This run uses the ASAP7 PDK with modified .lib files. The gates' delay, capacitance and power values were changed, so the results differ from those of the original ASAP7. The other PDK files (.lef, .gds, wire RC) are unchanged.

--- config.mk ---
export PLATFORM = asap7
export DESIGN_NAME = data_serializer
export DESIGN_NICKNAME = d
export VERILOG_FILES = /design/src/rtl/data_path_pkg.sv /design/src/rtl/flex_counter.sv /design/src/rtl/data_serializer.sv
export SDC_FILE = /design/constraint.sdc
export NUM_CORES = 1
export LEC_CHECK = 0
export ABC_AREA = 1
export BUFFER_PORTS_ARGS = -buffer_cell BUFx2_ASAP7_75t_R
export CAP_MARGIN = 20
export CORE_MARGIN = 2
export CORE_UTILIZATION = 55
export CORNER = WC
export DETAILED_ROUTE_END_ITERATION = 16
export HOLD_SLACK_MARGIN = 10.0
export PLACE_DENSITY = 0.79
export SYNTH_ARGS = -nofsm -noshare
export SYNTH_HDL_FRONTEND = slang
export SYNTH_SLANG_ARGS = --single-unit
export TNS_END_PERCENT = 10
export WC_NLDM_LIB_FILES = /design/modified/asap7sc7p5t_AO_RVT_SS_nldm_211120.lib /design/modified/asap7sc7p5t_INVBUF_RVT_SS_nldm_220122.lib /design/modified/asap7sc7p5t_OA_RVT_SS_nldm_211120.lib /design/modified/asap7sc7p5t_SIMPLE_RVT_SS_nldm_211120.lib /design/modified/asap7sc7p5t_SEQ_RVT_SS_nldm_220123.lib
--- constraint.sdc ---
# times in ps, capacitances in fF
create_clock -name clk -period 1450 [get_ports clk]
set_input_delay 290 -clock clk [delete_from_list [all_inputs] [get_ports clk]]
set_output_delay 290 -clock clk [all_outputs]
set_load 5 [all_outputs]
--- src/rtl/data_path_pkg.sv ---
// Shared data path definitions: block width and
// serializer transmit states.
package data_path_pkg;

  localparam int DATA_WIDTH = 128;

  typedef enum logic [1:0] {
    IDLE,
    SHIFT,
    DONE
  } tx_state_t;

endpackage

--- src/rtl/flex_counter.sv ---
// Up counter with synchronous clear and a
// programmable rollover value.
module flex_counter #(
  parameter int WIDTH = 4
) (
  input  logic             clk,
  input  logic             rst,
  input  logic             clear_i,
  input  logic             count_en_i,
  input  logic [WIDTH-1:0] rollover_i,
  output logic [WIDTH-1:0] count_o
);

  logic [WIDTH-1:0] count_q, count_d;

  always_comb begin
    count_d = count_q;
    if (clear_i) begin
      count_d = '0;
    end else if (count_en_i) begin
      if (count_q == rollover_i)
        count_d = '0;
      else
        count_d = count_q + WIDTH'(1);
    end
  end

  always_ff @(posedge clk or posedge rst) begin
    if (rst) count_q <= '0;
    else     count_q <= count_d;
  end

  assign count_o = count_q;

endmodule

--- src/rtl/data_serializer.sv ---
// MSB-first parallel-to-serial transmitter with a
// fixed clocks-per-bit rate and registered outputs.
module data_serializer
  import data_path_pkg::*;
#(
  parameter int DATA_WIDTH   = data_path_pkg::DATA_WIDTH,
  parameter int CLKS_PER_BIT = 4
) (
  input  logic                  clk,
  input  logic                  rst,
  input  logic                  load_data,
  input  logic [DATA_WIDTH-1:0] data_in,
  output logic                  load_ready,
  output logic                  serial_out,
  output logic                  serial_valid,
  output logic                  bit_strobe,
  output logic                  tx_done
);

  localparam int DIV_W = $clog2(CLKS_PER_BIT);
  localparam int BIT_W = $clog2(DATA_WIDTH) + 1;
  localparam logic [DIV_W-1:0] DIV_MAX =
    DIV_W'(CLKS_PER_BIT - 1);
  localparam logic [BIT_W-1:0] BIT_LAST =
    BIT_W'(DATA_WIDTH - 1);
  localparam logic [BIT_W-1:0] BIT_CAP =
    BIT_W'(DATA_WIDTH);

  tx_state_t             state_q, state_d;
  logic [DATA_WIDTH-1:0] shift_q, shift_d;
  logic [DIV_W-1:0]      div_cnt;
  logic [BIT_W-1:0]      bit_cnt;
  logic                  accept, bit_end, in_shift;

  logic ready_q, ready_d;
  logic sout_q, sout_d;
  logic valid_q, valid_d;
  logic strb_q, strb_d;
  logic done_q, done_d;

  assign in_shift = (state_q == SHIFT);
  assign accept   = load_data && ready_q;
  assign bit_end  = in_shift && (div_cnt == DIV_MAX);

  flex_counter #(.WIDTH(DIV_W)) u_div (
    .clk        (clk),
    .rst        (rst),
    .clear_i    (accept),
    .count_en_i (in_shift),
    .rollover_i (DIV_MAX),
    .count_o    (div_cnt)
  );

  // Rollover set past the last bit so the count never wraps mid-frame.
  flex_counter #(.WIDTH(BIT_W)) u_bit (
    .clk        (clk),
    .rst        (rst),
    .clear_i    (accept),
    .count_en_i (bit_end),
    .rollover_i (BIT_CAP),
    .count_o    (bit_cnt)
  );

  always_comb begin
    state_d = state_q;
    shift_d = shift_q;
    case (state_q)
      IDLE: begin
        if (accept) begin
          shift_d = data_in;
          state_d = SHIFT;
        end
      end
      SHIFT: begin
        if (bit_end) begin
          shift_d = {shift_q[DATA_WIDTH-2:0], 1'b0};
          if (bit_cnt == BIT_LAST)
            state_d = DONE;
        end
      end
      DONE:    state_d = IDLE;
      default: state_d = IDLE;
    endcase
  end

  // Outputs are decoded from the next state so they land in registers.
  always_comb begin
    sout_d  = 1'b1;
    valid_d = 1'b0;
    strb_d  = 1'b0;
    done_d  = (state_d == DONE);
    ready_d = (state_d == IDLE);
    if (state_d == SHIFT) begin
      sout_d  = shift_d[DATA_WIDTH-1];
      valid_d = 1'b1;
      strb_d  = accept || bit_end;
    end
  end

  always_ff @(posedge clk or posedge rst) begin
    if (rst) begin
      state_q <= IDLE;
      shift_q <= '0;
      ready_q <= 1'b1;
      sout_q  <= 1'b1;
      valid_q <= 1'b0;
      strb_q  <= 1'b0;
      done_q  <= 1'b0;
    end else begin
      state_q <= state_d;
      shift_q <= shift_d;
      ready_q <= ready_d;
      sout_q  <= sout_d;
      valid_q <= valid_d;
      strb_q  <= strb_d;
      done_q  <= done_d;
    end
  end

  assign load_ready   = ready_q;
  assign serial_out   = sout_q;
  assign serial_valid = valid_q;
  assign bit_strobe   = strb_q;
  assign tx_done      = done_q;

endmodule

--- asap7_excerpts/config.mk ---
# Excerpt of asap7/config.mk
# The design's config.mk overrides what is set with ?=.
export DONT_USE_CELLS          = *x1p*_ASAP7* *xp*_ASAP7*
export DONT_USE_CELLS          += SDF* ICG*
export IO_PLACER_H             ?= M4
export IO_PLACER_V             ?= M5
export MIN_ROUTING_LAYER       ?= M2
export MIN_CLK_ROUTING_LAYER   ?= M4
export MAX_ROUTING_LAYER       ?= M7
--- asap7_excerpts/tech.lef ---
# Excerpt of asap7/lef/asap7_tech_1x_201209.lef
LAYER M2
  TYPE ROUTING ;
  DIRECTION HORIZONTAL ;
  WIDTH 0.018 ;
  PITCH 0.045 0.036 ;
END M2
LAYER M3
  TYPE ROUTING ;
  DIRECTION VERTICAL ;
  PITCH 0.036 ;
  WIDTH 0.018 ;
END M3
LAYER M4
  TYPE ROUTING ;
  DIRECTION HORIZONTAL ;
  PITCH 0.048 ;
  WIDTH 0.024 ;
END M4
LAYER M5
  TYPE ROUTING ;
  DIRECTION VERTICAL ;
  PITCH 0.048 ;
  WIDTH 0.024 ;
END M5
LAYER M6
  TYPE ROUTING ;
  DIRECTION HORIZONTAL ;
  PITCH 0.064 ;
  WIDTH 0.032 ;
END M6
LAYER M7
  TYPE ROUTING ;
  DIRECTION VERTICAL ;
  PITCH 0.064 ;
  WIDTH 0.032 ;
  TYPE ROUTING ;
  DIRECTION VERTICAL ;
END M7
# Excerpt of asap7/lef/asap7sc7p5t_28_R_1x_220121a.lef
SITE asap7sc7p5t
  CLASS CORE ;
  SIZE 0.054 BY 0.270 ;
END asap7sc7p5t
--- asap7_excerpts/setRC.tcl ---
# Excerpt of asap7/setRC.tcl
# kohm/um and fF/um, for estimates until the routed wires are extracted.
set_layer_rc -layer M2 -resistance 4.62311E-02 -capacitance 1.84542E-01
set_layer_rc -layer M3 -resistance 3.63251E-02 -capacitance 1.53955E-01
set_layer_rc -layer M4 -resistance 2.03083E-02 -capacitance 1.89434E-01
set_layer_rc -layer M5 -resistance 1.93005E-02 -capacitance 1.71593E-01
set_layer_rc -layer M6 -resistance 1.18619E-02 -capacitance 1.76146E-01
set_layer_rc -layer M7 -resistance 1.25311E-02 -capacitance 1.47030E-01
set_wire_rc -signal -resistance 3.23151E-02 -capacitance 1.73323E-01
set_wire_rc -clock -resistance 5.13971E-02 -capacitance 1.44549E-01
--- asap7_excerpts/modified/cells.lib ---
/* Modified .lib (not the original ASAP7 values) */
/* Excerpt of the modified library that the flow read. Cells: for some kinds of gate, the type with
   the most total area after synthesis (run 1). Some cells of the worst setup path after synthesis
   (run 1) are included. Delay tables are given for some arcs of that path, cut to the rows and
   columns near its slews and loads. Where several tables fit an arc's edges, the slowest sets its
   delay; tables that set no delay on this path are left out. The other tables are samples, cut to
   their first index points. Units and nominal conditions, the same in each file, are given once.
   Other cells, attributes and tables are omitted. */
/* /design/modified/asap7sc7p5t_AO_RVT_SS_nldm_211120.lib (modified) */
library (asap7sc7p5t_AO_RVT_SS_nldm_211120) {
  delay_model : table_lookup;
  capacitive_load_unit (1,ff);
  leakage_power_unit : "1pW";
  time_unit : "1ps";
  voltage_unit : "1V";
  nom_voltage : 0.63;
  lu_table_template (delay_template_7x7_x1) {
    variable_1 : input_net_transition;
    variable_2 : total_output_net_capacitance;
  }
  power_lut_template (power_template_7x7_x1) {
    variable_1 : input_transition_time;
    variable_2 : total_output_net_capacitance;
  }
  cell (AOI221x1_ASAP7_75t_R) {
    area : 0.20412;
    leakage_power () {
      value : 852.782;
    }
    pin (Y) {
      direction : output;
      function : "(!A1 * !B1 * !C) + (!A1 * !B2 * !C) + (!A2 * !B1 * !C) + (!A2 * !B2 * !C)";
      timing () {
        related_pin : "B2";
        timing_sense : negative_unate;
        timing_type : combinational;
        when : "(A1 * !A2 * B1 * !C)";
        cell_fall (delay_template_7x7_x1) {
          index_1 ("20, 40, 80");
          index_2 ("0.72, 1.44");
          values ( \
            "15.7082, 20.3982", \
            "19.2002, 24.1133", \
            "24.7693, 30.5375" \
          );
        }
      }
      internal_power () {
        related_pin : "C";
        when : "(!A1 * !A2 * !B1 * !B2)";
        rise_power (power_template_7x7_x1) {
          index_1 ("5, 10");
          index_2 ("0.72, 1.44, 2.88");
          values ( \
            "0.202566, 0.20475, 0.20624", \
            "0.20108, 0.201846, 0.202961" \
          );
        }
      }
    }
    pin (A1) {
      direction : input;
      capacitance : 0.804465;
    }
    pin (A2) {
      direction : input;
      capacitance : 0.760213;
    }
    pin (B1) {
      direction : input;
      capacitance : 0.805691;
    }
    pin (B2) {
      direction : input;
      capacitance : 0.766588;
    }
    pin (C) {
      direction : input;
      capacitance : 0.800289;
    }
  }
}
/* /design/modified/asap7sc7p5t_INVBUF_RVT_SS_nldm_220122.lib (modified) */
library (asap7sc7p5t_INVBUF_RVT_SS_nldm_211120) {
  lu_table_template (delay_template_7x7_x1) {
    variable_1 : input_net_transition;
    variable_2 : total_output_net_capacitance;
  }
  cell (BUFx3_ASAP7_75t_R) {
    area : 0.08748;
    leakage_power () {
      value : 1951.91;
    }
    pin (Y) {
      direction : output;
      function : "A";
    }
    pin (A) {
      direction : input;
      capacitance : 0.44078;
    }
  }
  cell (BUFx6f_ASAP7_75t_R) {
    area : 0.1458;
    pin (Y) {
      direction : output;
      function : "A";
      timing () {
        related_pin : "A";
        timing_sense : positive_unate;
        timing_type : combinational;
        cell_rise (delay_template_7x7_x1) {
          index_1 ("10, 20");
          index_2 ("2.88, 5.76, 11.52");
          values ( \
            "28.7173, 33.6483, 42.1787", \
            "33.3956, 38.2035, 46.7329" \
          );
        }
      }
    }
    pin (A) {
      direction : input;
      capacitance : 0.83943;
    }
  }
  cell (INVx1_ASAP7_75t_R) {
    area : 0.04374;
    leakage_power () {
      value : 325.293;
    }
    pin (Y) {
      direction : output;
      function : "!A";
      timing () {
        related_pin : "A";
        timing_sense : negative_unate;
        timing_type : combinational;
        cell_rise (delay_template_7x7_x1) {
          index_1 ("5, 10, 20, 40, 80");
          index_2 ("0.72, 1.44, 2.88, 5.76, 11.52");
          values ( \
            "7.15394, 10.5288, 17.1927, 30.4664, 56.9641", \
            "8.42796, 11.8261, 18.4976, 31.7524, 58.2394", \
            "10.9512, 14.4207, 21.1072, 34.3464, 60.8297", \
            "14.5207, 19.3149, 26.5722, 39.8497, 66.2525", \
            "19.2455, 25.9211, 35.9453, 50.7877, 77.2726" \
          );
        }
      }
    }
    pin (A) {
      direction : input;
      capacitance : 0.54404;
    }
  }
}
/* /design/modified/asap7sc7p5t_OA_RVT_SS_nldm_211120.lib (modified) */
library (asap7sc7p5t_OA_RVT_SS_nldm_211120) {
  lu_table_template (delay_template_7x7_x1) {
    variable_1 : input_net_transition;
    variable_2 : total_output_net_capacitance;
  }
  cell (OA21x2_ASAP7_75t_R) {
    area : 0.10206;
    leakage_power () {
      value : 1222.88;
    }
    pin (Y) {
      direction : output;
      function : "(A1 * B) + (A2 * B)";
      timing () {
        related_pin : "A1";
        timing_sense : positive_unate;
        timing_type : combinational;
        cell_rise (delay_template_7x7_x1) {
          index_1 ("5, 10, 20");
          index_2 ("1.44, 2.88, 5.76");
          values ( \
            "38.3506, 45.7194, 58.5808", \
            "40.2951, 47.674, 60.5396", \
            "44.6795, 52.0233, 64.8987" \
          );
        }
      }
    }
    pin (A1) {
      direction : input;
      capacitance : 0.492485;
    }
    pin (A2) {
      direction : input;
      capacitance : 0.521207;
    }
    pin (B) {
      direction : input;
      capacitance : 0.510344;
    }
  }
}
/* /design/modified/asap7sc7p5t_SIMPLE_RVT_SS_nldm_211120.lib (modified) */
library (asap7sc7p5t_SIMPLE_RVT_SS_nldm_211120) {
  lu_table_template (delay_template_7x7_x1) {
    variable_1 : input_net_transition;
    variable_2 : total_output_net_capacitance;
  }
  power_lut_template (power_template_7x7_x1) {
    variable_1 : input_transition_time;
    variable_2 : total_output_net_capacitance;
  }
  cell (AND2x2_ASAP7_75t_R) {
    area : 0.08748;
    leakage_power () {
      value : 880.799;
    }
    pin (Y) {
      direction : output;
      function : "(A * B)";
      timing () {
        related_pin : "A";
        timing_sense : positive_unate;
        timing_type : combinational;
        cell_rise (delay_template_7x7_x1) {
          index_1 ("5, 10");
          index_2 ("1.44, 2.88, 5.76");
          values ( \
            "23.5152, 28.2303, 36.5349", \
            "24.7002, 29.413, 37.7234" \
          );
        }
      }
    }
    pin (A) {
      direction : input;
      capacitance : 0.460921;
    }
    pin (B) {
      direction : input;
      capacitance : 0.5051;
    }
  }
  cell (NAND2x1_ASAP7_75t_R) {
    area : 0.08748;
    leakage_power () {
      value : 407.96;
    }
    pin (Y) {
      direction : output;
      function : "(!A) + (!B)";
      timing () {
        related_pin : "A";
        timing_sense : negative_unate;
        timing_type : combinational;
        cell_rise (delay_template_7x7_x1) {
          index_1 ("5, 10");
          index_2 ("0.72, 1.44, 2.88");
          values ( \
            "16.002, 21.076, 31.0102", \
            "17.7597, 22.8772, 32.8527" \
          );
        }
      }
    }
    pin (A) {
      direction : input;
      capacitance : 0.684425;
    }
    pin (B) {
      direction : input;
      capacitance : 0.684089;
    }
  }
  cell (NOR2x1_ASAP7_75t_R) {
    area : 0.08748;
    leakage_power () {
      value : 1136.13;
    }
    pin (Y) {
      direction : output;
      function : "(!A * !B)";
      timing () {
        related_pin : "B";
        timing_sense : negative_unate;
        timing_type : combinational;
        cell_rise (delay_template_7x7_x1) {
          index_1 ("20, 40");
          index_2 ("0.72, 1.44");
          values ( \
            "12.2202, 15.7229", \
            "15.165, 19.8778" \
          );
        }
      }
      internal_power () {
        related_pin : "B";
        rise_power (power_template_7x7_x1) {
          index_1 ("5, 10");
          index_2 ("0.72, 1.44");
          values ( \
            "0.19876, 0.201653", \
            "0.193431, 0.196901" \
          );
        }
      }
    }
    pin (A) {
      direction : input;
      capacitance : 0.742762;
    }
    pin (B) {
      direction : input;
      capacitance : 0.754967;
    }
  }
  cell (TIEHIx1_ASAP7_75t_R) {
    area : 0.04374;
    leakage_power () {
      value : 0.789964;
    }
    pin (H) {
      direction : output;
      function : "1";
    }
  }
}
/* /design/modified/asap7sc7p5t_SEQ_RVT_SS_nldm_220123.lib (modified) */
library (asap7sc7p5t_SEQ_RVT_SS_nldm_220123) {
  lu_table_template (delay_template_7x7) {
    variable_1 : input_net_transition;
    variable_2 : total_output_net_capacitance;
  }
  power_lut_template (passive_power_template_7x1) {
    variable_1 : input_transition_time;
  }
  cell (DFFASRHQNx1_ASAP7_75t_R) {
    area : 0.37908;
    leakage_power () {
      value : 2642.9;
    }
    pin (QN) {
      direction : output;
      function : "IQN";
      timing () {
        related_pin : "CLK";
        timing_sense : non_unate;
        timing_type : rising_edge;
        cell_rise (delay_template_7x7) {
          index_1 ("5, 10, 20");
          index_2 ("0.72, 1.44");
          values ( \
            "58.8207, 65.1627", \
            "60.2574, 66.6109", \
            "63.1577, 69.5173" \
          );
        }
      }
    }
    pin (CLK) {
      direction : input;
      capacitance : 0.355865;
      internal_power () {
        when : "(!D * !RESETN * !SETN * !QN)";
        rise_power (passive_power_template_7x1) {
          index_1 ("5, 10, 20");
          values ( \
            "0.17406, 0.172771, 0.170729" \
          );
        }
      }
    }
    pin (D) {
      direction : input;
      capacitance : 0.432805;
    }
    pin (RESETN) {
      direction : input;
      capacitance : 0.5773;
    }
    pin (SETN) {
      direction : input;
      capacitance : 0.841656;
    }
    ff (IQN,IQNN) {
      clear : "!SETN";
      clocked_on : "CLK";
      next_state : "!D";
      preset : "!RESETN";
    }
  }
}
Results with the modified .lib:
-- Cells and area after synthesis (run 1), for the excerpt's cell types
- instances and area (cell ; count ; area of all instances (um^2)):
    DFFASRHQNx1 ; 143 ; 54.208
    AOI221x1 ; 127 ; 25.923
    NOR2x1 ; 155 ; 13.559
    INVx1 ; 282 ; 12.335
    BUFx3 ; 25 ; 2.187
    NAND2x1 ; 9 ; 0.787
    OA21x2 ; 2 ; 0.204
    AND2x2 ; 2 ; 0.175
    BUFx6f ; 1 ; 0.146
    TIEHIx1 ; 1 ; 0.044
    types not in the excerpt (12) ; 40 ; 5.118
    all cells ; 787 ; 114.686

-- Cell delays on the worst setup path before layout (run 1)
No wires, ideal clock.
- kind: input port to flip-flop
- arrival at the input port: 290.0 ps
- arc by arc (cell ; pins ; edge in and out ; slew at the input (ps) ; fanout ; load capacitance (fF) ; cell delay (ps)):
    INVx1 ; A->Y ; fall->rise ; 0.0 ; 1 ; 1.52 ; 9.6
    NOR2x2 ; B->Y ; rise->fall ; 18.1 ; 8 ; 6.31 ; 20.2
    INVx1 ; A->Y ; fall->rise ; 31.6 ; 4 ; 3.15 ; 25.5
    NOR2x1 ; B->Y ; rise->fall ; 36.8 ; 3 ; 1.64 ; 19.1
    NOR2x1 ; B->Y ; fall->rise ; 22.3 ; 1 ; 0.84 ; 13.2
    BUFx6f ; A->Y ; rise->rise ; 16.3 ; 10 ; 5.60 ; 36.2
    BUFx12f ; A->Y ; rise->rise ; 25.0 ; 10 ; 10.24 ; 39.8
    BUFx12f ; A->Y ; rise->rise ; 25.2 ; 10 ; 7.64 ; 37.7
    AOI221x1 ; B2->Y ; rise->fall ; 21.2 ; 1 ; 0.54 ; 14.8
    INVx1 ; A->Y ; fall->rise ; 25.5 ; 1 ; 0.43 ; 10.4
- arrival time: 516.5 ps
- required time: 1424.0 ps
- slack: 907.5 ps

Results with the modified .lib:
==> results of run 1 <==
==> layout make-up <==
| type | instances | area share (%) |
|---|---|---|
| clock buffer | 26 | 4.62 |
| timing repair buffer | 142 | 7.91 |
| tap | 104 | 2.21 |
| tie | 143 | 4.56 |
| inverter | 284 | 9.10 |
| multi-input combinational | 316 | 31.8 |
| clock inverter | 6 | 0.340 |
| sequential | 143 | 39.5 |
==> worst min-delay path: cells and delay by family (launching register included) <==
family,cells,cell delay [ps]
AO/OA/AOI/OAI,1,9
buffers and inverters,1,6
AND/OR/NAND/NOR,1,14
flip-flops,1,67
==> worst min path at each step <==
stage / to / slack [ps]
6_report: shift_q[72]$_DFFE_PP0P_ / 67
5_1_grt: shift_q[102]$_DFFE_PP0P_ / 71
4_1_cts: shift_q[111]$_DFFE_PP0P_ / 68
3_5_place_dp: shift_q[39]$_DFFE_PP0P_ / 74
3_3_place_gp: shift_q[118]$_DFFE_PP0P_ / 74
2_1_floorplan: u_bit.count_o[3]$_DFFE_PP0P_ / 68
==> logic make-up (layout without fill, tap and decap cells) <==
kind of cell	Yosys count	after routing	share of synthesized area [%]
buffers and inverters	327	458	14.7
AO/OA/AOI/OAI	140	140	24.1
AND/OR/NAND/NOR	176	176	14.0
flip-flops	143	143	47.3
other	1	143	0.0381
==> metrics by stage <==
stage                     hold slack [ps]  worst slack, ps  total power (W)
after floorplan                      68.2              674         0.000261
after global placement               73.7              565         0.000271
after detailed placement             73.5              565         0.000273
after CTS                            67.9              712         0.000396
after global routing                 70.5              672         0.000411
final                                67.2              674         0.000395
==> power by group <==
group | leakage [nW] | switching, W | internal, W
logic | 394 | 0.0000838 | 0.0000571
registers | 202 | 0.0000225 | 0.000108
clock network | 96.1 | 0.0000314 | 0.0000908
==> layer usage <==
layer | GRT usage (%) | vias to the layer above | share of wire (%)
M1 | - | 2828 | -
M2 | 17.7 | 4140 | 38
M3 | 14.1 | 451 | 46
M4 | 3.06 | 101 | 10
M5 | 3.30 | 0 | 5.9
M6 | 0 | 0 | 0
M7 | 0 | - | 0
==> synth_stat cells <==
cell type / number
AND2x2_ASAP7_75t_R: 2
AND4x1_ASAP7_75t_R: 1
AO21x1_ASAP7_75t_R: 2
AOI211x1_ASAP7_75t_R: 3
AOI21x1_ASAP7_75t_R: 4
AOI221x1_ASAP7_75t_R: 127
AOI22x1_ASAP7_75t_R: 2
BUFx12f_ASAP7_75t_R: 4
BUFx2_ASAP7_75t_R: 12
BUFx3_ASAP7_75t_R: 25
BUFx4f_ASAP7_75t_R: 1
BUFx6f_ASAP7_75t_R: 1
DFFASRHQNx1_ASAP7_75t_R: 143
INVx1_ASAP7_75t_R: 282
INVx2_ASAP7_75t_R: 2
NAND2x1_ASAP7_75t_R: 9
NAND3x1_ASAP7_75t_R: 1
NOR2x1_ASAP7_75t_R: 155
NOR2x2_ASAP7_75t_R: 3
NOR3x1_ASAP7_75t_R: 5
OA21x2_ASAP7_75t_R: 2
TIEHIx1_ASAP7_75t_R: 1
==> flip-flops by register name (all words and copies together), names as in the netlist <==
name           count
bit_strobe         1
load_ready         1
serial_out         1
shift_q          128
state_q            1
tx_done            1
u_bit.count_o      8
u_div.count_o      2
==> results_tabular.tex, run 1 <==
\begin{tabular}{lr}
\hline
Metric & Value \\
\hline
\multicolumn{2}{l}{\textbf{Synthesis}} \\
\quad Area share of the leading cell type in the synthesized netlist & 47.3\% \\
\quad Synth Area per Inst & 0.146 sq um \\
\quad Biggest area contributors in the synthesized netlist & DFFASRHQNx1\_ASAP7\_75t\_R (47\%), AOI221x1\_ASAP7\_75t\_R (23\%), NOR2x1\_ASAP7\_75t\_R (12\%), INVx1\_ASAP7\_75t\_R (11\%), BUFx3\_ASAP7\_75t\_R (1.9\%) \\
\quad Cells after Synth & a little under 800 \\
\quad Seq cells post-synth & 143 \\
\quad Warnings, synthesis & 1 \\
\quad Largest area contributor in the synthesized netlist & DFFASRHQNx1\_ASAP7\_75t\_R \\
\quad Combined area of all synthesized cells & 115 sq um \\
\quad Portion of the post-synthesis area used by sequential elements & 47.3\% \\
\quad Unique masters post-synth & 22 \\
\multicolumn{2}{l}{\textbf{Timing}} \\
\quad Setup TNS Final & 0 ps \\
\quad Final Max Slew Viols & 0 \\
\quad Worst-margin pin slew & 298 ps \\
\quad Share of the cycle needed by the critical path after routing & 53.5\% \\
\quad Period minus WS final & 776 ps \\
\quad Count of endpoints failing hold in the final timing report & 0 \\
\quad Final Setup Violations & 0 \\
\quad Unrepaired setup endpoints after global routing & no \\
\quad Max frequency & 1290 MHz \\
\quad Post-Route Skew & 9.30 ps \\
\quad Max transition margin & 7.02\% \\
\multicolumn{2}{l}{\textbf{Setup path}} \\
\quad Worst EP required & 1561 ps \\
\quad CP Class & in2reg \\
\quad Critical path endpoint category & register \\
\quad Number of buffers and inverters on the critical path & 7 \\
\quad Largest fanout on the critical path & 70 \\
\quad Kind of start point of the critical path & primary input \\
\quad Gate family responsible for the most delay along the worst path & buffers and inverters \\
\quad Worst R2R Setup Slack & 781 ps \\
\quad Cell with the largest stage delay on the worst path & BUFx6f\_ASAP7\_75t\_R \\
\quad Depth of the worst register-to-register path & 9 \\
\quad Endpoint of the worst setup timing path & shift\_q[87]\$\_DFFE\_PP0P\_ \\
\quad CP Launch Point & load\_data \\
\quad Delay contributed by the slowest stage of the critical path & 135 ps \\
\quad Cell breakdown of the critical path & BUFx2, INVx1, NOR2x2, INVx1, NOR2x1, BUFx6f, NOR2x1, BUFx6f, BUFx6f, AOI221x1, INVx1 \\
\quad Reg-to-reg startpoint & load\_ready\$\_DFF\_PP1\_ \\
\quad Signal arrival time at the worst endpoint & 887 ps \\
\quad Number of logic stages on the critical path including buffering & 11 \\
\quad Capture point of the worst reg-to-reg path & shift\_q[87]\$\_DFFE\_PP0P\_ \\
\multicolumn{2}{l}{\textbf{Routing}} \\
\quad Length of routed wiring on M2 & 822 um \\
\quad M3 wire length & 987 um \\
\quad Wire length per cell after detailed routing & 1.85 um \\
\quad M4 layer wire length in the routed design & 220 um \\
\quad Routed via count & roughly 7500 \\
\quad DRC violations left & 0 \\
\quad Final routed wirelength across all metal layers & 2160 um \\
\quad Remaining number of nets flagged by the antenna check after routing & 0 \\
\quad Number of iterations in the first detailed-routing pass & 4 \\
\quad Average via count per standard cell & about 6.5 \\
\quad Violation count after the first detailed-routing iteration & 215 \\
\multicolumn{2}{l}{\textbf{Power}} \\
\quad Highest ir drop seen on vdd & 1140 uV \\
\quad Pwr per Cell Area & approximately 2900 nW/um\^{}2 \\
\quad Leakage power & 692 nW \\
\multicolumn{2}{l}{\textbf{Clock network}} \\
\quad TritonCTS clock tree & done \\
\quad Buffer cell driving the clock tree root & BUFx4\_ASAP7\_75t\_R \\
\quad Post-CTS Hold Fix Bufs & 0 \\
\quad Clock latency of the later-clocked register in the worst-skew pair & 146 ps \\
\quad Number of sinks driven by the clock tree & roughly 140 \\
\quad Resized Gates After CTS & 0 \\
\quad Max Root-Sink Buffers & 2 \\
\quad Clock-pin slew on the worst setup and hold paths & roughly 28 ps \\
\quad Setup bufs post-CTS & 0 \\
\quad Number of levels in the clock H-tree & 4 \\
\quad Clock buffers created by TritonCTS & 17 \\
\multicolumn{2}{l}{\textbf{Placed design}} \\
\quad Number of buffers added on ports & between 100 and 150 \\
\quad Weighted congestion reported at the end of routability-driven placement & 0.535 \\
\quad Half-perimeter wire length after placement & roughly 1500 um \\
\quad Cell area after placement & 130 sq um \\
\quad Placed cell count & 1132 \\
\multicolumn{2}{l}{\textbf{Final layout}} \\
\quad Fraction of final layout cells sized beyond drive strength 1 & 17.4\% \\
\quad Leading cell type in the layout, fill and taps excluded & INVx1\_ASAP7\_75t\_R \\
\quad Total number of nets in the final design & 1178 \\
\quad Design area & 137 sq um \\
\quad Post-route core utilization & 68.1\% \\
\quad Area used by multi-input combinational logic & 43.6 sq um \\
\quad Sequential Area & 54.2 sq um \\
\quad Number of fill cells in the layout & 1064 \\
\quad Highest-count cells in the layout ignoring fill and taps & INVx1\_ASAP7\_75t\_R (281), NOR2x1\_ASAP7\_75t\_R (155), DFFASRHQNx1\_ASAP7\_75t\_R (143), TIEHIx1\_ASAP7\_75t\_R (143), BUFx2\_ASAP7\_75t\_R (135) \\
\quad Area growth from synthesis to layout & 19.7\% \\
\quad Fin cells & 1164 \\
\quad Antenna Diode Count & 0 \\
\multicolumn{2}{l}{\textbf{Global routing}} \\
\quad Overall global routing resource usage & 7.71\% \\
\quad Global-route congestion overflow total & 0 \\
\quad Maximum number of pins on one net before global-route repair & 74 \\
\quad Global-route wire length before repair & 3460 um \\
\quad Via count of the first global-routing pass & between 6000 and 7000 \\
\multicolumn{2}{l}{\textbf{Floorplan}} \\
\quad Boundary Pins & 136 \\
\quad Die Footprint & 340 sq um \\
\quad Initial core utilization & between 50 and 60\% \\
\quad Horizontal extent of the die & approximately 18 um \\
\quad Core Rows & 52 \\
\quad Vertical extent of the die & $\sim$18 um \\
\quad Placeable core area & between 200 and 250 sq um \\
\multicolumn{2}{l}{\textbf{Min path}} \\
\quad Worst hold path stage count & 3 \\
\quad Worst hold-check path type & reg2reg \\
\quad Startpoint of the tightest hold check path & shift\_q[71]\$\_DFFE\_PP0P\_ \\
\multicolumn{2}{l}{\textbf{Status}} \\
\quad Run status & finished, final reports clean \\
\multicolumn{2}{l}{\textbf{Flow run}} \\
\quad Maximum Capacitance Violations & 0 \\
\hline
\end{tabular}
Note: power is estimated with default switching activity, not from simulation.
==> run 2, diff against run 1 <==
==> constraint.sdc (replaced) <==
# times in ps, capacitances in fF
create_clock -name clk -period 795 [get_ports clk]
set_input_delay 159 -clock clk [delete_from_list [all_inputs] [get_ports clk]]
set_output_delay 159 -clock clk [all_outputs]
set_load 5 [all_outputs]
Results with the modified .lib:
==> run 2 against run 1 <==
  * Clock skew shrank 0.52 ps
  * Via count decreased by 0.70%
  * Combinational power grew 83%
  * Critical path depth decreased by 9
  * Utilization decreased by 0.82 points
  * Sequential share of layout area rose by 0.48 points
  * Clock power is 36% higher
  * Sequential power increased by 82%
  * Design area shrank 1.2%
  * Critical path type is now reg2out
==> results_tabular.tex, run 2 (synthesis gave the netlist of run 1 again) <==
\begin{tabular}{lr}
\hline
Metric & Value \\
\hline
\multicolumn{2}{l}{\textbf{Clock network}} \\
\quad Post-CTS Hold Fix Bufs & 0 (unchanged) \\
\quad Resized Gates After CTS & 0 (unchanged) \\
\quad Clock-pin slew on the worst setup and hold paths & 28 ps (about the same) \\
\quad TritonCTS clock tree & done \\
\quad Number of levels in the clock H-tree & 4 (unchanged) \\
\quad Setup bufs post-CTS & 0 (unchanged) \\
\quad Number of sinks driven by the clock tree & 143 (unchanged) \\
\quad Max Root-Sink Buffers & 2 (unchanged) \\
\quad Buffer cell driving the clock tree root & BUFx4\_ASAP7\_75t\_R \\
\quad Clock latency of the later-clocked register in the worst-skew pair & 144 ps (-2 ps) \\
\quad Clock buffers created by TritonCTS & 17 (unchanged) \\
\multicolumn{2}{l}{\textbf{Final layout}} \\
\quad Leading cell type in the layout, fill and taps excluded & INVx1\_ASAP7\_75t\_R \\
\quad Highest-count cells in the layout ignoring fill and taps & INVx1\_ASAP7\_75t\_R (281), NOR2x1\_ASAP7\_75t\_R (155), DFFASRHQNx1\_ASAP7\_75t\_R (143), TIEHIx1\_ASAP7\_75t\_R (143), BUFx2\_ASAP7\_75t\_R (135) \\
\quad Number of fill cells in the layout & 1076 (+1.1\%) \\
\quad Total number of nets in the final design & 1179 (+0.085\%) \\
\quad Fraction of final layout cells sized beyond drive strength 1 & 17.4\% (+0.078 points) \\
\quad Antenna Diode Count & 0 (unchanged) \\
\quad Area growth from synthesis to layout & 18.2\% \\
\quad Area used by multi-input combinational logic & 43.6 sq um (unchanged) \\
\quad Flip-flop count of the largest register, all copies and words added & 128 (unchanged) \\
\quad Sequential Area & 54.2 sq um (unchanged) \\
\quad Most flop-heavy register & shift\_q \\
\multicolumn{2}{l}{\textbf{Global routing}} \\
\quad Global-route wire length before repair & 3570 um (+3.0\%) \\
\quad Via count of the first global-routing pass & 7126 (+4.2\%) \\
\quad Overall global routing resource usage & 7.93\% (+0.21 points) \\
\quad Global-route congestion overflow total & 0 (unchanged) \\
\quad Maximum number of pins on one net before global-route repair & 80 (+8.1\%) \\
\multicolumn{2}{l}{\textbf{Placed design}} \\
\quad Weighted congestion reported at the end of routability-driven placement & 0.558 (+4.3\%) \\
\quad Half-perimeter wire length after placement & 1570 um (+4.1\%) \\
\quad Number of buffers added on ports & 135 (unchanged) \\
\multicolumn{2}{l}{\textbf{Routing}} \\
\quad DRC violations left & 0 (unchanged) \\
\quad Number of iterations in the first detailed-routing pass & 4 (unchanged) \\
\quad Length of routed wiring on M2 & 807 um (-1.8\%) \\
\quad Violation count after the first detailed-routing iteration & 195 (-9.3\%) \\
\quad Final routed wirelength across all metal layers & 2210 um (+2.4\%) \\
\quad M3 wire length & 1050 um (+6.4\%) \\
\quad M4 layer wire length in the routed design & 211 um (-4.1\%) \\
\quad Average via count per standard cell & 6.41 (-0.79\%) \\
\quad Wire length per cell after detailed routing & 1.90 um (+2.3\%) \\
\quad Routed via count & 7467 (-0.70\%) \\
\quad Remaining number of nets flagged by the antenna check after routing & 0 (unchanged) \\
\multicolumn{2}{l}{\textbf{Min path}} \\
\quad Worst hold-check path type & in2reg \\
\multicolumn{2}{l}{\textbf{Timing}} \\
\quad Count of endpoints failing hold in the final timing report & 0 (unchanged) \\
\quad Setup TNS Final & 0 ps (unchanged) \\
\quad Period minus WS final & 469 ps \\
\quad Worst-margin pin slew & 284 ps (-13.9 ps) \\
\quad Final hold slack & 41.5 ps (-25.7 ps) \\
\quad Share of the cycle needed by the critical path after routing & 59.0\% \\
\quad Final Setup Violations & 0 (unchanged) \\
\quad Post-Route Skew & 8.78 ps (-0.519 ps) \\
\quad Max frequency & 2130 MHz \\
\quad Max transition margin & 11.4\% (+4.4 points) \\
\quad Final Max Slew Viols & 0 (unchanged) \\
\quad Unrepaired setup endpoints after global routing & no \\
\multicolumn{2}{l}{\textbf{Setup path}} \\
\quad Largest fanout on the critical path & 4 (-94\%) \\
\quad Cell breakdown of the critical path & INVx1, BUFx2 \\
\quad Number of buffers and inverters on the critical path & 2 (-5) \\
\quad Signal arrival time at the worst endpoint & 310 ps (-577 ps) \\
\quad Delay contributed by the slowest stage of the critical path & 96 ps (-39 ps) \\
\quad Cell with the largest stage delay on the worst path & DFFASRHQNx1\_ASAP7\_75t\_R \\
\quad Kind of start point of the critical path & register \\
\quad Gate family responsible for the most delay along the worst path & flip-flops \\
\quad CP Class & reg2out \\
\quad Critical path endpoint category & primary output \\
\quad Worst EP required & 636 ps (-925 ps) \\
\multicolumn{2}{l}{\textbf{Floorplan}} \\
\quad Horizontal extent of the die & 18.4 um (unchanged) \\
\quad Boundary Pins & 136 (unchanged) \\
\quad Core Rows & 52 (unchanged) \\
\quad Die Footprint & 340 sq um (unchanged) \\
\quad Placeable core area & 202 sq um (unchanged) \\
\quad Initial core utilization & 56.9\% (unchanged) \\
\quad Vertical extent of the die & 18.4 um (unchanged) \\
\multicolumn{2}{l}{\textbf{Power}} \\
\quad Highest ir drop seen on vdd & 1880 uV (+65\%) \\
\quad Pwr per Cell Area & 4890 nW/um\^{}2 (+70\%) \\
\quad Leakage power & 664 nW (-4.1\%) \\
\multicolumn{2}{l}{\textbf{Status}} \\
\quad Run status & finished, final reports clean \\
\multicolumn{2}{l}{\textbf{Flow run}} \\
\quad Maximum Capacitance Violations & 0 (unchanged) \\
\hline
\end{tabular}
[run 2: path summary, 6_finish.rpt]
kind	startpoint	endpoint	slack [ps]	cells past startpoint
hold reg to reg	shift_q[39]$_DFFE_PP0P_	shift_q[40]$_DFFE_PP0P_	65	3
setup / recovery	state_q[0]$_DFF_PP0_	serial_valid	326	2
hold / removal	data_in[0]	shift_q[0]$_DFFE_PP0P_	42	3
max in group asynchronous	rst	shift_q[53]$_DFFE_PP0P_	553	3
min in group asynchronous	rst	shift_q[35]$_DFFE_PP0P_	53	2
setup reg to reg	tx_done$_DFF_PP0_	shift_q[24]$_DFFE_PP0P_	369	8
[run 2: area by class of cell]
cell class | instances | area share (%)
Tie cell | 143 | 4.61
Clock inverter | 9 | 0.452
Timing Repair Buffer | 143 | 8.12
Multi-Input combinational cell | 316 | 32.2
Inverter | 284 | 9.21
Sequential cell | 143 | 40.0
Clock buffer | 23 | 3.24
Tap cell | 104 | 2.24
[run 2: metrics by stage]
stage,instance area (sq um),setup WS (ps),total power [W],std cells,util [%]
global route,136,308,0.000695,1165,67.2
CTS,136,319,0.000666,1165,67.2
global placement,131,287,0.000494,1133,64.8
finish,136,326,0.000663,1165,67.2
detailed placement,131,279,0.000499,1133,64.8
floorplan,121,150,0.000476,929,-
[run 2: per-layer routing]
metal | up-vias | GRT usage [%] | part of all wire (%)
M7 | - | 0 | 0
M6 | 0 | 0 | 0
M5 | 0 | 3.49 | 6.2
M4 | 102 | 2.70 | 9.6
M3 | 373 | 15.1 | 48
M2 | 4162 | 17.9 | 37
M1 | 2830 | - | -
[run 2: tightest hold or removal path, stage by stage]
cell and delay [ps]:
BUFx2_ASAP7_75t_R 31, AOI22x1_ASAP7_75t_R 10, INVx1_ASAP7_75t_R 7
[run 2: where the power goes]
part           switching [W]  internal, W
Combinational       0.000154     0.000104
Clock              0.0000551     0.000110
Sequential         0.0000414     0.000198
==> run 3, diff against run 2 <==
--- a/config.mk
+++ b/config.mk
@@ -9,11 +9,11 @@
 export BUFFER_PORTS_ARGS = -buffer_cell BUFx2_ASAP7_75t_R
 export CAP_MARGIN = 20
 export CORE_MARGIN = 2
-export CORE_UTILIZATION = 55
+export CORE_UTILIZATION = 52
 export CORNER = WC
 export DETAILED_ROUTE_END_ITERATION = 16
 export HOLD_SLACK_MARGIN = 10.0
-export PLACE_DENSITY = 0.79
+export PLACE_DENSITY = 0.78
 export SYNTH_ARGS = -nofsm -noshare
 export SYNTH_HDL_FRONTEND = slang
 export SYNTH_SLANG_ARGS = --single-unit
==> constraint.sdc (replaced) <==
# times in ps, capacitances in fF
create_clock -name clk -period 430 [get_ports clk]
set_input_delay 86 -clock clk [delete_from_list [all_inputs] [get_ports clk]]
set_output_delay 86 -clock clk [all_outputs]
set_load 5 [all_outputs]
Results with the modified .lib:
==> run 3 against run 2 <==
  * Global-route usage grew 0.87 points
  * Sequential share of layout area shrank 5.4 points
  * Sequential power grew 86%
  * Final cell count grew 24%
  * Clock-buffer cell count is the same
  * Register-to-register slack lost 330 ps
  * Utilization grew 5.5 points
  * Die area grew 4.5%
  * Power grew 97%
  * Non-clock buffer count grew 273
  * Via count grew 18%
  * Design area grew 16%
  * Critical path type unchanged
  * Largest cell class unchanged
==> results_tabular.tex, run 3 (synthesis gave the netlist of run 1 again) <==
\begin{tabular}{lr}
\hline
Metric & Value \\
\hline
\multicolumn{2}{l}{\textbf{Power}} \\
\quad Leakage power & 886 nW (+33\%) \\
\quad Part of the total power dissipated in the clock network & 24.7\% (-0.3 points) \\
\quad Internal power & 0.000822 W (+100\%) \\
\quad Pwr per Cell Area & 8330 nW/um\^{}2 (+70\%) \\
\quad Post-route total power & 0.00131 W (+97\%) \\
\quad Power dissipated by switching net loads & 0.000484 W (+93\%) \\
\quad Combinational fraction of design power & 41.3\% (+2.4 points) \\
\quad Highest ir drop seen on vdd & 3770 uV (+100\%) \\
\quad Sequential cell fraction of total power & 34.0\% (-2.1 points) \\
\quad Switching part of the total & 37.0\% (-0.71 points) \\
\multicolumn{2}{l}{\textbf{Global routing}} \\
\quad Overall global routing resource usage & 8.80\% (+0.87 points) \\
\quad Maximum number of pins on one net before global-route repair & 63 (-21\%) \\
\quad Global-route congestion overflow total & 0 (unchanged) \\
\quad Global-route wire length before repair & 4180 um (+17\%) \\
\quad Via count of the first global-routing pass & 8347 (+17\%) \\
\multicolumn{2}{l}{\textbf{Routing}} \\
\quad Remaining number of nets flagged by the antenna check after routing & 0 (unchanged) \\
\quad Average via count per standard cell & 6.13 (-4.3\%) \\
\quad DRC violations left & 0 (unchanged) \\
\quad Violation count after the first detailed-routing iteration & 155 (-21\%) \\
\quad Number of iterations in the first detailed-routing pass & 4 (unchanged) \\
\quad Final routed wirelength across all metal layers & 2590 um (+17\%) \\
\quad Routed via count & 8839 (+18\%) \\
\quad Wire length per cell after detailed routing & 1.80 um (-5.2\%) \\
\multicolumn{2}{l}{\textbf{Timing}} \\
\quad Final hold slack & 20.3 ps (-21.2 ps) \\
\quad Unrepaired setup endpoints after global routing & no \\
\quad Max frequency & 2530 MHz \\
\quad Post-Route Skew & 9.16 ps (+0.380 ps) \\
\quad Setup TNS Final & 0 ps (unchanged) \\
\quad Worst-margin pin slew & 251 ps (-32.7 ps) \\
\quad Final Max Slew Viols & 0 (unchanged) \\
\quad Share of the cycle needed by the critical path after routing & roughly nine tenths \\
\quad Period minus WS final & slightly below 400 ps \\
\quad Final Setup Violations & 0 (unchanged) \\
\quad Max transition margin & 21.6\% (+10 points) \\
\quad Count of endpoints failing hold in the final timing report & 0 (unchanged) \\
\multicolumn{2}{l}{\textbf{Final layout}} \\
\quad Design area & 157 sq um (+16\%) \\
\quad Total number of nets in the final design & 1452 (+23\%) \\
\quad Fraction of final layout cells sized beyond drive strength 1 & 34.3\% (+17 points) \\
\quad Area growth from synthesis to layout & 36.9\% \\
\quad Antenna Diode Count & 0 (unchanged) \\
\quad Most flop-heavy register & shift\_q \\
\quad Highest-count cells in the layout ignoring fill and taps & BUFx2\_ASAP7\_75t\_R (394), INVx1\_ASAP7\_75t\_R (281), NOR2x1\_ASAP7\_75t\_R (155) \\
\quad Leading cell type in the layout, fill and taps excluded & BUFx2\_ASAP7\_75t\_R \\
\quad Flip-flop count of the largest register, all copies and words added & 128 (unchanged) \\
\multicolumn{2}{l}{\textbf{Placed design}} \\
\quad Half-perimeter wire length after placement & 1660 um (+5.7\%) \\
\quad Weighted congestion reported at the end of routability-driven placement & 0.561 (+0.45\%) \\
\quad Cell area after placement & 133 sq um (+1.9\%) \\
\quad Number of buffers added on ports & 135 (unchanged) \\
\multicolumn{2}{l}{\textbf{Floorplan}} \\
\quad Boundary Pins & 136 (unchanged) \\
\quad Placeable core area & 216 sq um (+7.0\%) \\
\quad Vertical extent of the die & 18.9 um (+2.2\%) \\
\quad Die Footprint & 355 sq um (+4.5\%) \\
\quad Core Rows & 54 (+3.8\%) \\
\quad Initial core utilization & 53.2\% (-3.7 points) \\
\quad Horizontal extent of the die & 18.9 um (+2.2\%) \\
\multicolumn{2}{l}{\textbf{Setup path}} \\
\quad Cell with the largest stage delay on the worst path & DFFASRHQNx1\_ASAP7\_75t\_R \\
\quad Largest fanout on the critical path & 4 (unchanged) \\
\quad Kind of start point of the critical path & register \\
\quad Critical path endpoint category & primary output \\
\quad Worst EP required & 344 ps (-292 ps) \\
\quad Cell breakdown of the critical path & INVx1, BUFx2 \\
\quad Number of buffers and inverters on the critical path & 2 (unchanged) \\
\quad Delay contributed by the slowest stage of the critical path & 93 ps (-3 ps) \\
\quad Gate family responsible for the most delay along the worst path & flip-flops \\
\quad CP Class & reg2out \\
\quad Worst R2R Setup Slack & 40 ps (-329 ps) \\
\quad Signal arrival time at the worst endpoint & 309 ps (about the same) \\
\multicolumn{2}{l}{\textbf{Clock network}} \\
\quad Clock buffers created by TritonCTS & 17 (unchanged) \\
\quad TritonCTS clock tree & done \\
\quad Number of levels in the clock H-tree & 4 (unchanged) \\
\quad Clock-pin slew on the worst setup and hold paths & 28 ps (about the same) \\
\quad Max Root-Sink Buffers & 2 (unchanged) \\
\quad Clock latency of the later-clocked register in the worst-skew pair & 147 ps (+3 ps) \\
\quad Number of sinks driven by the clock tree & 143 (unchanged) \\
\quad Resized Gates After CTS & 0 (unchanged) \\
\quad Buffer cell driving the clock tree root & BUFx4\_ASAP7\_75t\_R \\
\multicolumn{2}{l}{\textbf{Status}} \\
\quad Run status & finished, final reports clean \\
\multicolumn{2}{l}{\textbf{Flow run}} \\
\quad Maximum Capacitance Violations & 0 (unchanged) \\
\multicolumn{2}{l}{\textbf{Min path}} \\
\quad Worst hold-check path type & in2async \\
\hline
\end{tabular}
## run 3: cell count changes in the layout (fill, tap and decap cells not counted), sizes merged
cell,before,now
BUF,166,439
INV,293,292
## run 3: worst paths after layout
| kind | from | end | depth (start not counted) |
|---|---|---|---|
| worst max-delay path | state_q[0]$_DFF_PP0_ | serial_valid | 2 |
| worst min-delay path | rst | shift_q[109]$_DFFE_PP0P_ | 3 |
| worst max register to register | tx_done$_DFF_PP0_ | shift_q[36]$_DFFE_PP0P_ | 8 |
| worst min register to register | shift_q[108]$_DFFE_PP0P_ | shift_q[109]$_DFFE_PP0P_ | 3 |
| max in group asynchronous | rst | shift_q[56]$_DFFE_PP0P_ | 4 |
| min in group clk | data_in[127] | shift_q[127]$_DFF_PP0_ | 6 |
## run 3: what timing repair did
| item | 4_1_cts | 5_1_grt |
|---|---|---|
| setup buffers | 0 | 0 |
| hold buffers | 238 | 19 |
| endpoints found under the hold margin | 192 | 71 |
## run 3: layout make-up
| type | count | area, sq um |
|---|---|---|
| inverter | 284 | 12.5 |
| tie | 143 | 6.25 |
| timing repair buffer | 416 | 32.1 |
| tap | 108 | 3.15 |
| sequential | 143 | 54.2 |
| fill | 945 | 58.7 |
| clock buffer | 23 | 4.62 |
| clock inverter | 8 | 0.569 |
| multi-input combinational | 316 | 43.6 |
## run 3: through the flow
| step | cells | setup slack [ps] | utilization, % |
|---|---|---|---|
| finish | 1441 | 35.4 | 72.8 |
| global route | 1441 | 18.5 | 72.8 |
| CTS | 1422 | 28.7 | 72.1 |
| detailed placement | 1153 | 35.3 | 61.7 |
| global placement | 1153 | 41.0 | 61.7 |
| floorplan | 929 | 90.6 | - |
## run 3: worst register-to-register path: stages (launching register included)
cell                     delay [ps]
DFFASRHQNx1_ASAP7_75t_R          86
INVx2_ASAP7_75t_R                17
NOR2x2_ASAP7_75t_R               17
INVx2_ASAP7_75t_R                18
NOR2x2_ASAP7_75t_R               22
NOR2x1_ASAP7_75t_R               24
BUFx6f_ASAP7_75t_R               94
AOI221x1_ASAP7_75t_R             72
INVx1_ASAP7_75t_R                14
## run 3: layer usage
metal	vias to the layer above	routed length (um)	GRT usage, %
M4	104	249	2.96
M6	0	0	0
M2	4844	923	19.7
M5	0	118	2.93
M1	3375	-	-
M7	-	0	0
M3	516	1300	17.5
## run 3: power by group through the flow
stage                     sequential [W]  clock, W  combinational [W]
after global placement          0.000446         0           0.000488
after global routing            0.000452  0.000336           0.000575
final                           0.000445  0.000323           0.000540
after floorplan                 0.000434         0           0.000445
after CTS                       0.000444  0.000326           0.000532
after detailed placement        0.000445         0           0.000501
